File: config.mk
export PLATFORM = ihp-sg13g2
export DESIGN_NAME = uart_host_ctrl
export DESIGN_NICKNAME = d
export VERILOG_FILES = /design/src/rtl/uart_pkg.sv /design/src/rtl/uart_host_ctrl.sv
export SDC_FILE = /design/constraint.sdc
export NUM_CORES = 1
export LEC_CHECK = 0
export ABC_AREA = 1
export BUFFER_PORTS_ARGS = -buffer_cell sg13g2_buf_2
export CAP_MARGIN = 10
export CORE_MARGIN = 20
export CORE_UTILIZATION = 53
export DETAILED_ROUTE_END_ITERATION = 6
export PLACE_DENSITY = 0.8
export SLEW_MARGIN = 20
export SYNTH_ARGS = -nofsm -noshare
export SYNTH_HDL_FRONTEND = slang
export SYNTH_SLANG_ARGS = --single-unit
File: constraint.sdc
create_clock -name clk -period 1.41 [get_ports clk]
set_input_delay 0.282 -clock clk [delete_from_list [all_inputs] [get_ports clk]]
set_output_delay 0.282 -clock clk [all_outputs]
set_load 0.05 [all_outputs]
File: src/rtl/uart_pkg.sv
// rtl/uart_pkg.sv - 16550 register map, LSR bit positions and controller state encoding
package uart_pkg;

   localparam logic [2:0] REG_THR = 3'd0;
   localparam logic [2:0] REG_RBR = 3'd0;
   localparam logic [2:0] REG_DLL = 3'd0;
   localparam logic [2:0] REG_IER = 3'd1;
   localparam logic [2:0] REG_DLM = 3'd1;
   localparam logic [2:0] REG_FCR = 3'd2;
   localparam logic [2:0] REG_LCR = 3'd3;
   localparam logic [2:0] REG_LSR = 3'd5;

   localparam int LSR_DR   = 0;
   localparam int LSR_THRE = 5;

   typedef enum logic [3:0] {
      ST_W_LCR_DLAB,
      ST_W_DLL,
      ST_W_DLM,
      ST_W_LCR,
      ST_W_FCR,
      ST_IDLE,
      ST_RD_LSR,
      ST_CAP_LSR,
      ST_GAP,
      ST_WR_THR,
      ST_RD_RBR,
      ST_CAP_RBR
   } state_t;

endpackage

File: src/rtl/uart_host_ctrl.sv
// rtl/uart_host_ctrl.sv - 16550 host controller: init sequence, LSR-polled TX bursts, optional RX path (UART_HOST_CTRL_RX_EN)
module uart_host_ctrl
   import uart_pkg::*;
#(
   parameter logic [15:0] DIV      = 16'h0145,
   parameter logic [7:0]  LCR_VAL  = 8'h03,
   parameter logic [7:0]  FCR_VAL  = 8'h01,
   parameter int          TX_BURST = 16,
   parameter int          POLL_GAP = 4
) (
   input  logic       clk,
   input  logic       rst,
   input  logic       s_valid,
   input  logic [7:0] s_data,
   output logic       s_ready,
   output logic       wr,
   output logic       rd,
   output logic [2:0] addr,
   output logic [7:0] din,
   input  logic [7:0] dout,
`ifdef UART_HOST_CTRL_RX_EN
   output logic       m_valid,
   output logic [7:0] m_data,
   input  logic       m_ready,
`endif
   output logic       init_done
);

   localparam logic [4:0] BURST    = 5'(TX_BURST);
   localparam logic [8:0] GAP_LAST = (POLL_GAP == 0) ? 9'd0 : 9'(POLL_GAP - 1);

   state_t     state;
   logic [4:0] credit;
   logic [7:0] gap_cnt;
   logic       wr_q;
   logic       rd_q;
   logic [2:0] addr_q;
   logic [7:0] din_q;
   logic       thr_wr;
   logic       thre;

`ifdef UART_HOST_CTRL_RX_EN
   logic       rx_thre;
   logic [8:0] poll_cnt;
   // After an RBR detour the THRE seen in the preceding LSR read drives the TX decision.
   assign thre = (state == ST_CAP_RBR) ? rx_thre : dout[LSR_THRE];
`else
   assign thre = dout[LSR_THRE];
`endif

   // THR writes follow s_valid in the same cycle so a burst moves one byte per clock.
   assign thr_wr  = (state == ST_WR_THR) && s_valid;
   assign s_ready = thr_wr;
   assign wr      = wr_q | thr_wr;
   assign rd      = rd_q;
   assign addr    = thr_wr ? REG_THR : addr_q;
   assign din     = thr_wr ? s_data : din_q;

   always_ff @(posedge clk or negedge rst) begin
      if (!rst) begin
         state     <= ST_W_LCR_DLAB;
         credit    <= '0;
         gap_cnt   <= '0;
         wr_q      <= 1'b0;
         rd_q      <= 1'b0;
         addr_q    <= '0;
         din_q     <= '0;
         init_done <= 1'b0;
`ifdef UART_HOST_CTRL_RX_EN
         rx_thre   <= 1'b0;
         poll_cnt  <= '0;
         m_valid   <= 1'b0;
         m_data    <= '0;
`endif
      end else begin
         wr_q   <= 1'b0;
         rd_q   <= 1'b0;
         addr_q <= '0;
         din_q  <= '0;
`ifdef UART_HOST_CTRL_RX_EN
         if (m_valid && m_ready) m_valid <= 1'b0;
         if (state == ST_RD_LSR) poll_cnt <= '0;
         else if (poll_cnt != '1) poll_cnt <= poll_cnt + 9'd1;
`endif
         case (state)
            ST_W_LCR_DLAB: begin
               wr_q   <= 1'b1;
               addr_q <= REG_LCR;
               din_q  <= LCR_VAL | 8'h80;
               state  <= ST_W_DLL;
            end
            ST_W_DLL: begin
               wr_q   <= 1'b1;
               addr_q <= REG_DLL;
               din_q  <= DIV[7:0];
               state  <= ST_W_DLM;
            end
            ST_W_DLM: begin
               wr_q   <= 1'b1;
               addr_q <= REG_DLM;
               din_q  <= DIV[15:8];
               state  <= ST_W_LCR;
            end
            ST_W_LCR: begin
               wr_q   <= 1'b1;
               addr_q <= REG_LCR;
               din_q  <= LCR_VAL;
               state  <= ST_W_FCR;
            end
            ST_W_FCR: begin
               wr_q   <= 1'b1;
               addr_q <= REG_FCR;
               din_q  <= FCR_VAL | 8'h06;
               state  <= ST_IDLE;
            end
            ST_IDLE: begin
               init_done <= 1'b1;
               if (s_valid && credit != '0) begin
                  state <= ST_WR_THR;
               end else if (s_valid) begin
                  rd_q   <= 1'b1;
                  addr_q <= REG_LSR;
                  state  <= ST_RD_LSR;
               end
`ifdef UART_HOST_CTRL_RX_EN
               else if (!m_valid && poll_cnt >= 9'(POLL_GAP)) begin
                  rd_q   <= 1'b1;
                  addr_q <= REG_LSR;
                  state  <= ST_RD_LSR;
               end
`endif
            end
            ST_RD_LSR, ST_RD_RBR: begin
               state <= (state == ST_RD_LSR) ? ST_CAP_LSR : ST_CAP_RBR;
            end
            ST_CAP_LSR, ST_CAP_RBR: begin
`ifdef UART_HOST_CTRL_RX_EN
               if (state == ST_CAP_RBR) begin
                  m_data  <= dout;
                  m_valid <= 1'b1;
               end
               if (state == ST_CAP_LSR && dout[LSR_DR] && !m_valid) begin
                  rx_thre <= dout[LSR_THRE];
                  rd_q    <= 1'b1;
                  addr_q  <= REG_RBR;
                  state   <= ST_RD_RBR;
               end else
`endif
               if (thre) begin
                  credit <= BURST;
                  state  <= ST_WR_THR;
               end else begin
                  gap_cnt <= '0;
                  state   <= ST_GAP;
               end
            end
            ST_GAP: begin
               if ({1'b0, gap_cnt} >= GAP_LAST) begin
                  rd_q   <= 1'b1;
                  addr_q <= REG_LSR;
                  state  <= ST_RD_LSR;
               end else begin
                  gap_cnt <= gap_cnt + 8'd1;
               end
            end
            ST_WR_THR: begin
               if (s_valid) begin
                  if (credit != '0) credit <= credit - 5'd1;
                  if (credit <= 5'd1) state <= ST_IDLE;
               end else begin
                  state <= ST_IDLE;
               end
            end
            default: state <= ST_W_LCR_DLAB;
         endcase
      end
   end

endmodule

# Yosys cells after proc, flatten, opt, wreduce, memory -nomap -nowiden
# Cells that the tools add are included.
# op_classes
addsub,2
multipliers,0
n_div,0
magnitude_cmp,2
n_eq_ne,19
shifts,0
mux,27
n_bitwise,1
n_reduce_logical,13
# op_table
cell,count
$pmux W4 S10,1
$pmux W8 S5,1
$mux W4,6
$mux W8,3
$eq A4 B3 Y1 const B,4
$eq A4 B4 Y1 const B,4
$pmux W8 S2,1
$mux W5,3
$pmux W3 S5,1
$mux W3,4
$ne A2 B2 Y1 const B,5
$pmux W5 S2,1
$add A8 B1 Y8 const B,1
$eq A4 B2 Y1 const B,2
$ge A8 B2 Y1 const B,1
$reduce_and A3 Y1,2
$reduce_or A2 Y1,3
$le A5 B1 Y1 const B,1
$mux W1,5
$reduce_bool A5 Y1,1
$reduce_or A5 Y1,1
$sub A5 B1 Y5 const B,1
$eq A4 B1 Y1 const B,1
$logic_not A4 Y1,1
8 further kinds,10
# word_totals
ff_bits,31
latchBits,0
ramBits,0
romBits,0
in_bits,19
output_inout_bits,15
word_cells,72
mem_count,0

# Depth between registers and ports, before layout
# Gate-level depths: netlist of run 1.
# logic_depth
ltp_word,4
depth_mapped,9
mapped_depth_nobuf,9

# Worst setup path before layout of run 1
# Ideal clock, no wire load.
# synth_path
kind,register -> output
from,register state[1]
to,output din[0]
t_arrival_ns,1.492
slack_ns,-0.364
path_stages_with_launch,9
n_path_buf,0
cell_sequence,dfrbpq_1 -> inv_2 -> nand2_2 -> nor2_2 -> inv_2 -> nor2_2 -> inv_2 -> nand2b_1 -> nor2b_1
# synth_via
elab_chain_len,3
# synth_rtl
item,line,text
start: declaration,uart_host_ctrl.sv:32,state_t state;
start signal: assignment,uart_host_ctrl.sv:134,state <= (state == ST_RD_LSR) ? ST_CAP_LSR : ST_CAP_RBR;
$eq A4 B4 Y1,uart_host_ctrl.sv:52,assign thr_wr = (state == ST_WR_THR) && s_valid;
$logic_and A1 B1 Y1,uart_host_ctrl.sv:52,
named net s_ready,uart_host_ctrl.sv:15,"output logic s_ready,"
$mux W8,uart_host_ctrl.sv:57,assign din = thr_wr ? s_data : din_q;
end: declaration,uart_host_ctrl.sv:19,"output logic [7:0] din,"
# The timed path passes the listed nets, and every way through them passes these cells.

# Final worst setup path of run 1
# layout_path
from,register state[2]
to,output din[6]
# layout_via
elab_chain_len,3
# layout_rtl
item,line
$eq A4 B4 Y1,uart_host_ctrl.sv:52
$logic_and A1 B1 Y1,uart_host_ctrl.sv:52
$mux W8,uart_host_ctrl.sv:57
# No other way between the ends.

==> metrics.cfg, run 1 <==
[run_status]
status = complete, but fails checks
violations = negative setup slack

[floorplanning]
tapCellCount = 0
die_x_um = 108
die-area_um2 = 11600
rows = 17
die_h_um = 108
io_pins = 34
start_util_pct = 55.9
core_um2 = 4320

[timing]
finalSetupViolCount = 5
tightest_slew_ns = 0.207
rsz0062_at_grt = yes
slew_headroom_pct = 91.7
layout_min_cycle_time_ns = 1.48
max_freq_mhz = 677
slew_viol_final = 0
fin_skew_ns = 0.00801
hold_slack_ns = 0.287
finalCritPeriodShare_pct = 105
hold_viol = 0
worst_slack_ns = -0.0677
fanout_violations = 0

[synthesis]
yosys-mux-area-fraction_pct = 2.25
syn-num-nets = 185
synth_seq_cells = 25
ys_warn_count = 1
synth_comb_area_leader = simple AND/OR/NAND/NOR gates
ys_seq_area_share_pct = 50.7
synth_area_per_cell_um2 = 14.5
synth_compound_area_share_pct = 3.53
syn_area_um2 = 2410
yosysUniqueCellTypes = 20
yosys.area_share.simple_pct = 35.8
syn_inst = 166
synthXorXnorAreaFrac_pct = 2.40

[clock_tree]
clk_pin_slew_ns = 0.07
cts_root_buffer = buf_2
h-tree-depth = 2
cts_buffer_depth = 2
cts-buffers-inserted = 5
cts_sinks = 25
cts_tree = done
postCtsHoldBufs = 0
clock_latency_ns = 0.20

[power_and_ir_drop]
total_power_uw = 2700
power_density_nw_per_um2 = 870
leakage_uw = 0.102
vdd_ir_drop_max_mv = 8.24

[global_route]
use_metal4_pct = 0.217
antenna_found_initial = 0
use_metal2_pct = 14.4
grt_start_max_net_pins = 9
grt_pass1_vias = 1214
overflow = 0
grt-busiest-layer = Metal2
grt.total_usage_pct = 5.62
grt_util_metal3_pct = 8.62
grt_pass1_wl_mm = 7.08

[cells_and_area]
antennaDiodeCount = 0
layout-drive-gt1-share_pct = 23.8
area_delta_synth_final_pct = 28.7
fin_nets = 245

[drt]
drt_iter0_drc = 99
num_vias = 1256
wl_mm = 4.71
drc = 0
first_pass_iters = 4
route.antenna.remaining_nets = 0
via_per_inst = 5.53
wire_per_inst_um = 20.8

[worst_setup_path]
cp-end-kind = output pin
cp-start-kind = flop
worst_ep_required_time_ns = 1.13
crit_path_max_fanout = 5
worstPathArrival_ns = 1.20
crit_type = flop to output pin

[place]
port_buffers = 26
dpl.hpwl_mm = 3.25
gp_congestion = 0.473

[worst_hold_path]
hold_path_class = flop to flop

[flow_run]
max-cap-violations = 0

worst max-delay path, cell delays in order, from the launching register on:
cell and delay [ns]:
dfrbpq_2 0.21, inv_4 0.04, nand2_2 0.06, nor2_2 0.09
inv_2 0.05, nor2_2 0.15, buf_1 0.13, mux2_1 0.19
buf_8 0.10
state kept, by name, summed over array words and instances (netlist names):
register / count
addr_q: 3
credit: 5
din_q: 3
gap_cnt: 8
init_done: 1
state: 4
wr_q: 1
final timing paths:
path	startpoint	endpoint	slack, ns	depth (start not counted)
max	state[2]	din[6]	-0.07	8
min	gap_cnt[4]	gap_cnt[4]	0.29	1
max reg2reg	state[0]	credit[4]	0.20	8
min reg2reg	gap_cnt[4]	gap_cnt[4]	0.29	1
max in group asynchronous	rst	state[3]	0.82	2
min in group asynchronous	rst	addr_q[0]	0.30	1
Yosys cell counts (all sizes together):
| cell type | n | area (µm²) |
|---|---|---|
| buf | 1 | 23.6 |
| nor2 | 23 | 174 |
| inv | 18 | 105 |
| nand2 | 46 | 348 |
| o21ai | 3 | 27.2 |
| xor2 | 1 | 14.5 |
| nor3 | 3 | 27.2 |
| nand2b | 4 | 36.3 |
| xnor2 | 3 | 43.5 |
| nand3 | 13 | 118 |
| nor2b | 15 | 136 |
| nand3b | 1 | 12.7 |
| a21oi | 5 | 45.4 |
| nand4 | 1 | 10.9 |
| dfrbpq | 25 | 1220 |
| mux2 | 3 | 54.4 |
| a21o | 1 | 12.7 |
stage by stage:
step           cells  setup TNS [ns]  utilization [%]  setup WS [ns]  instance area, µm²
5_1_grt          227           -1.00             72.0         -0.154                3110
2_1_floorplan    166          -0.674                -         -0.239                2420
4_1_cts          223               0             67.4       0.000593                2910
3_3_place_gp     198               0             62.1         0.0630                2680
6_report         227          -0.244             72.0        -0.0677                3110
3_5_place_dp     198               0             62.1         0.0319                2680
what timing repair did:
item                       CTS  global route
gates resized for setup      8            28
setup endpoints to repair   11            18
pin swaps                    2             3
setup buffers               17             8
layer usage:
| metal | wire length, µm | share of wire, % |
|---|---|---|
| Metal2 | 2370 | 50 |
| Metal5 | 0 | 0 |
| Metal3 | 2140 | 45 |
| Metal4 | 199 | 4.2 |
cell families after synthesis:
| family | Yosys count |
|---|---|
| xor gates and xnor gates | 4 |
| AOI/OAI and AO/OA | 9 |
| and+or+nand+nor | 106 |
| buffers and inverters | 19 |
| DFF | 25 |
| muxes | 3 |
cell usage in the layout, fill, tap and decap left out, types with 4 or more instances in the layout:
cell and n:
buf_8 11, a21oi_1 5, nor2b_1 11, nor2b_2 4
nand2b_1 4, nor2_1 20, buf_2 22, buf_1 24
nand2_1 41, inv_1 16, dfrbpq_1 23, nand2_2 5
nand3_1 13
power by group:
group / internal (µW) / switching (µW) / total, µW
clock network: 77.6 / 141 / 219
logic: 474 / 694 / 1170
registers: 1240 / 76.9 / 1320
area by class of cell:
type / instances / area, µm²
sequential: 25 / 1230
fill: 182 / 1210
multi-input combinational: 122 / 1080
timing repair buffer: 54 / 617
inverter: 18 / 118
clock buffer: 5 / 45.4
clock inverter: 3 / 16.3
Note: power is estimated with default switching activity, not from simulation.
==> inputs of run 2 (changes only) <==
ABC_AREA = unset   (was 1)
PLACE_DENSITY = 0.81   (was 0.8)
==> metrics.cfg, run 2 <==
[worst_setup_path]
cp-end-kind = output pin
cp-start-kind = flop
rr_worst_depth = 6
worstSetupPathDepth = 5
crit_path_max_fanout = 4
worstPathArrival_ns = 1.09
crit_family = simple AND/OR/NAND/NOR gates
crit_type = flop to output pin
slowest_delay_ns = 0.19
crit_chain = nand3b_1 -> nor2_2 -> buf_2 -> mux2_2 -> buf_8
crit_buf_inv = 2
worst_ep_required_time_ns = 1.13
cpMaxStageDelayCell = dfrbpq_1

[timing]
fanout_violations = 0
slew_headroom_pct = 87.6
layout_min_cycle_time_ns = 1.37
fin_skew_ns = 0.00595
slew_viol_final = 0
hold_slack_ns = 0.282
finalCritPeriodShare_pct = 97.4
rsz0062_at_grt = yes
tightest_slew_ns = 0.310
max_freq_mhz = 728
hold_viol = 0
finalSetupViolCount = 0

[floorplanning]
die-area_um2 = 11300
die_x_um = 106
start_util_pct = 58.6
die_h_um = 106
rows = 16
core_um2 = 3980
tapCellCount = 0
io_pins = 34

[global_route]
grt_pass1_vias = 1036
overflow = 0
antenna_found_initial = 0
grt_start_max_net_pins = 9
grt.total_usage_pct = 5.30
grt_pass1_wl_mm = 6.35

[drt]
drc = 0
first_pass_iters = 4
num_vias = 1070
via_per_inst = 6.01
wire_per_inst_um = 22.3
drt_iter0_drc = 75
wl_mm = 3.98
route.antenna.remaining_nets = 0

[synthesis]
synth_area_per_cell_um2 = 17.5
syn_inst = 133
yosysUniqueCellTypes = 28
yosysMostFrequentCell = dfrbpq_1
yosysTopAreaCellShare_pct = 52.5
synth_seq_cells = 25
ys_seq_area_share_pct = 52.5
syn_area_um2 = 2330
synth_area_leaders = dfrbpq_1 53%, nor2b_1 5.1%, nor2_1 4.0%, and2_1 3.5%, nor4_1 3.3%
ys_warn_count = 1
yosysTopAreaCell = dfrbpq_1
synth_common_cells = 25 x dfrbpq_1, 13 x nor2_1, 13 x nor2b_1
dominantRegCellSynth = dfrbpq_1
syn-num-nets = 152

[place]
dpl.cell_count = 168
gp_congestion = 0.472
port_buffers = 26
dpl.hpwl_mm = 3.13

[power_and_ir_drop]
internal_power_uw = 1770
total_power_uw = 2590
swShare_pct = 31.5
clockPowerShare_pct = 8.7
power_frac_seq_pct = 51.0
leakage_uw = 0.0924
vdd_ir_drop_max_mv = 6.04
p_comb_share_pct = 40.3
power_density_nw_per_um2 = 941
p_sw_uw = 817

[clock_tree]
cts_buffer_depth = 2
clock_latency_ns = 0.21
postCtsHoldBufs = 0
clk_pin_slew_ns = 0.07
h-tree-depth = 2
cts-buffers-inserted = 5
cts_root_buffer = buf_2
cts_tree = done
cts_sinks = 25

[cells_and_area]
area_delta_synth_final_pct = 18.1
layout-drive-gt1-share_pct = 22.5
instances_no_fill = 178
final_common_cell = buf_2
biggestRegsByFlops = gap_cnt (8), credit (5), state (4)
top_register = gap_cnt
antennaDiodeCount = 0
final_cell_mix = 26 x buf_2, 24 x dfrbpq_1, 13 x nor2b_1, 13 x nor2_1, 13 x buf_1
largest_reg_flops = 8
fin_nets = 196

[run_status]
status = completed

[worst_hold_path]
hold_path_class = primary input to flop
hold_depth = 3

[flow_run]
max-cap-violations = 0

run 2: cell types whose count changed in the layout (fill, tap and decap cells not counted), sizes merged, moves of 3 or more:
| cell | previous run | this run |
|---|---|---|
| inv | 21 | 8 |
| nand2 | 46 | 4 |
| nor2 | 23 | 14 |
| a21o | 1 | 4 |
| nand3 | 13 | 4 |
| a221oi | 0 | 3 |
| or2 | 0 | 4 |
| and2 | 0 | 9 |
| nor4 | 0 | 7 |
| nor3 | 3 | 7 |
| buf | 59 | 46 |
run 2: logic make-up (layout without fill, tap and decap cells):
logic type | Yosys count | after routing | synth area share [%]
compound gates | 19 | 19 | 8.79
xor+xnor | 4 | 4 | 2.49
buf+inv | 9 | 54 | 3.97
flops | 25 | 25 | 52.5
mux | 5 | 5 | 4.05
simple gates | 71 | 71 | 28.2
run 2: what timing repair did:
action	in CTS	in global routing
hold endpoints to repair	0	0
setup buffers	1	1
pin swaps	1	1
gates resized for setup	2	8
endpoints found under the setup margin	5	10
run 2: stage by stage:
stage	setup slack, ns	TNS [ns]	utilization (%)	cell area, µm²
global route	-0.0545	-0.213	69.2	2750
floorplan	0.0211	0	-	2330
CTS	0.00171	0	67.7	2690
global placement	0.0609	0	65.7	2610
detailed placement	0.0488	0	65.7	2610
finish	0.0371	0	69.2	2750
run 2: layout make-up:
class	instances	area, µm²
clock buffer	5	45.4
clock inverter	3	16.3
fill	193	1220
inverter	5	27.2
multi-input combinational	99	1010
sequential	25	1230
timing repair buffer	41	423
run 2: tightest hold or removal path, cell delays in order:
cell	delay [ns]
buf_2	0.07
nor2_1	0.06
a221oi_1	0.05
run 2: path summary, 6_finish.rpt:
path | from | to | slack, ns
worst max-delay path | state[1] | din[0] | 0.04
worst min-delay path | dout[5] | state[0] | 0.28
worst max register to register | state[1] | credit[0] | 0.20
worst min register to register | gap_cnt[6] | gap_cnt[6] | 0.29
max in group asynchronous | rst | init_done | 0.81
min in group asynchronous | rst | credit[0] | 0.31
run 2: power groups by stage:
stage          clock network, µW  logic (µW)  registers [µW]
3_5_place_dp                   0         956            1340
3_3_place_gp                   0         940            1330
6_report                     224        1050            1320
5_1_grt                      264        1130            1330
2_1_floorplan                  0         770            1350
4_1_cts                      232         969            1320
run 2: layer usage:
layer / up-vias / routed length, µm / global-route usage [%]
Metal5: - / 6 / 0
Metal4: 2 / 69 / 0
Metal3: 25 / 1830 / 8.23
Metal2: 472 / 2080 / 13.7
Metal1: 571 / - / -
==> inputs of run 3 (changes only) <==
REMOVE_ABC_BUFFERS = 1   (was unset)
==> metrics.cfg, run 3 (same netlist as run 2, synthesis figures left out) <==
[clock_tree]
cts_sinks = 25
h-tree-depth = 2
postCtsHoldBufs = 0
cts-buffers-inserted = 5
cts_root_buffer = buf_2
clk_pin_slew_ns = 0.07
cts_buffer_depth = 2
cts_tree = done
clock_latency_ns = 0.20

[cells_and_area]
utilization_pct = 71.3
layout-drive-gt1-share_pct = 23.1
top_register = gap_cnt
largest_reg_flops = 8
area_delta_synth_final_pct = 21.6
antennaDiodeCount = 0
final_cell_mix = 23 x dfrbpq_1, 23 x buf_2, 16 x buf_1
fin_nets = 200
biggestRegsByFlops = gap_cnt (8), credit (5), state (4)

[worst_setup_path]
cpMaxStageDelayCell = dfrbpq_1
slowest_delay_ns = 0.19
crit_path_max_fanout = 5
worst_ep_required_time_ns = 1.13
reg2reg_setup_slack_ns = 0.26
cp-end-kind = output pin
crit_buf_inv = 2
crit_type = flop to output pin
cp-start-kind = flop
worstPathArrival_ns = 1.09
crit_family = simple AND/OR/NAND/NOR gates
crit_chain = nand3b_1 -> nor2_2 -> buf_8 -> nor2b_1 -> a21o_1 -> buf_4

[timing]
tightest_slew_ns = 0.266
hold_slack_ns = 0.264
finalSetupViolCount = 0
hold_viol = 0
rsz0062_at_grt = yes
finalCritPeriodShare_pct = 97.5
layout_min_cycle_time_ns = 1.37
fanout_violations = 0
slew_headroom_pct = 89.4
slew_viol_final = 0
fin_skew_ns = 0.00363
max_freq_mhz = 727

[place]
port_buffers = 26
gp_congestion = 0.473
dpl.hpwl_mm = 3.16

[drt]
via_per_inst = 6.02
first_pass_iters = 4
drt_iter0_drc = 76
drc = 0
route.antenna.remaining_nets = 0
wire_per_inst_um = 22.9
num_vias = 1095
wl_mm = 4.17

[power_and_ir_drop]
vdd_ir_drop_max_mv = 6.70
power_density_nw_per_um2 = 917
leakage_uw = 0.0935
total_power_uw = 2600

[floorplanning]
die_x_um = 106
die-area_um2 = 11300
start_util_pct = 58.6
die_h_um = 106
core_um2 = 3980
rows = 16
tapCellCount = 0
io_pins = 34

[global_route]
grt_pass1_vias = 1055
grt_pass1_wl_mm = 6.39
antenna_found_initial = 0
overflow = 0
grt_start_max_net_pins = 9
grt.total_usage_pct = 5.21

[worst_hold_path]
hold_path_class = primary input to async pin

[run_status]
status = completed

[flow_run]
max-cap-violations = 0

## run 3: worst paths after layout
check,start,end,cells after the start
setup / recovery,state[1],din[1],6
hold / removal,rst,state[3],1
setup reg to reg,state[0],state[1],5
hold reg to reg,gap_cnt[7],gap_cnt[7],1
max in group asynchronous,rst,state[2],2
min in group clk,s_valid,addr_q[0],3
## run 3: through the flow
step	setup TNS, ns	area, µm²	worst slack, ns	std cells
floorplan	-0.593	2270	-0.319	129
global placement	0	2610	0.0613	170
detailed placement	0	2610	0.0280	170
CTS	0	2700	0.00283	179
global route	-0.0968	2830	-0.0429	182
finish	0	2830	0.0352	182
## run 3: timing repair
action                     in CTS  in global routing
setup buffers                   1                  3
setup endpoints to repair       8                  8
gates resized for setup         3                 15
pin swaps                       1                  3
cloned                          0                  0
## run 3: report_power, final
part           switching, µW  internal, µW  total [µW]
logic                    608           452        1060
clock network            142          77.6         219
registers               75.7          1240        1320
## run 3: layout make-up
type | count | area, µm²
Sequential cell | 25 | 1230
Clock inverter | 3 | 16.3
Fill cell | 175 | 1140
Timing Repair Buffer | 45 | 503
Clock buffer | 5 | 45.4
Multi-Input combinational cell | 99 | 1010
Inverter | 5 | 27.2
## run 3: routing by layer
metal   share of wire (%)  track usage, %  wire length, µm
Metal5                  0               0                0
Metal4                2.4               0               99
Metal3                 44            7.74             1840
Metal2                 54            13.9             2230
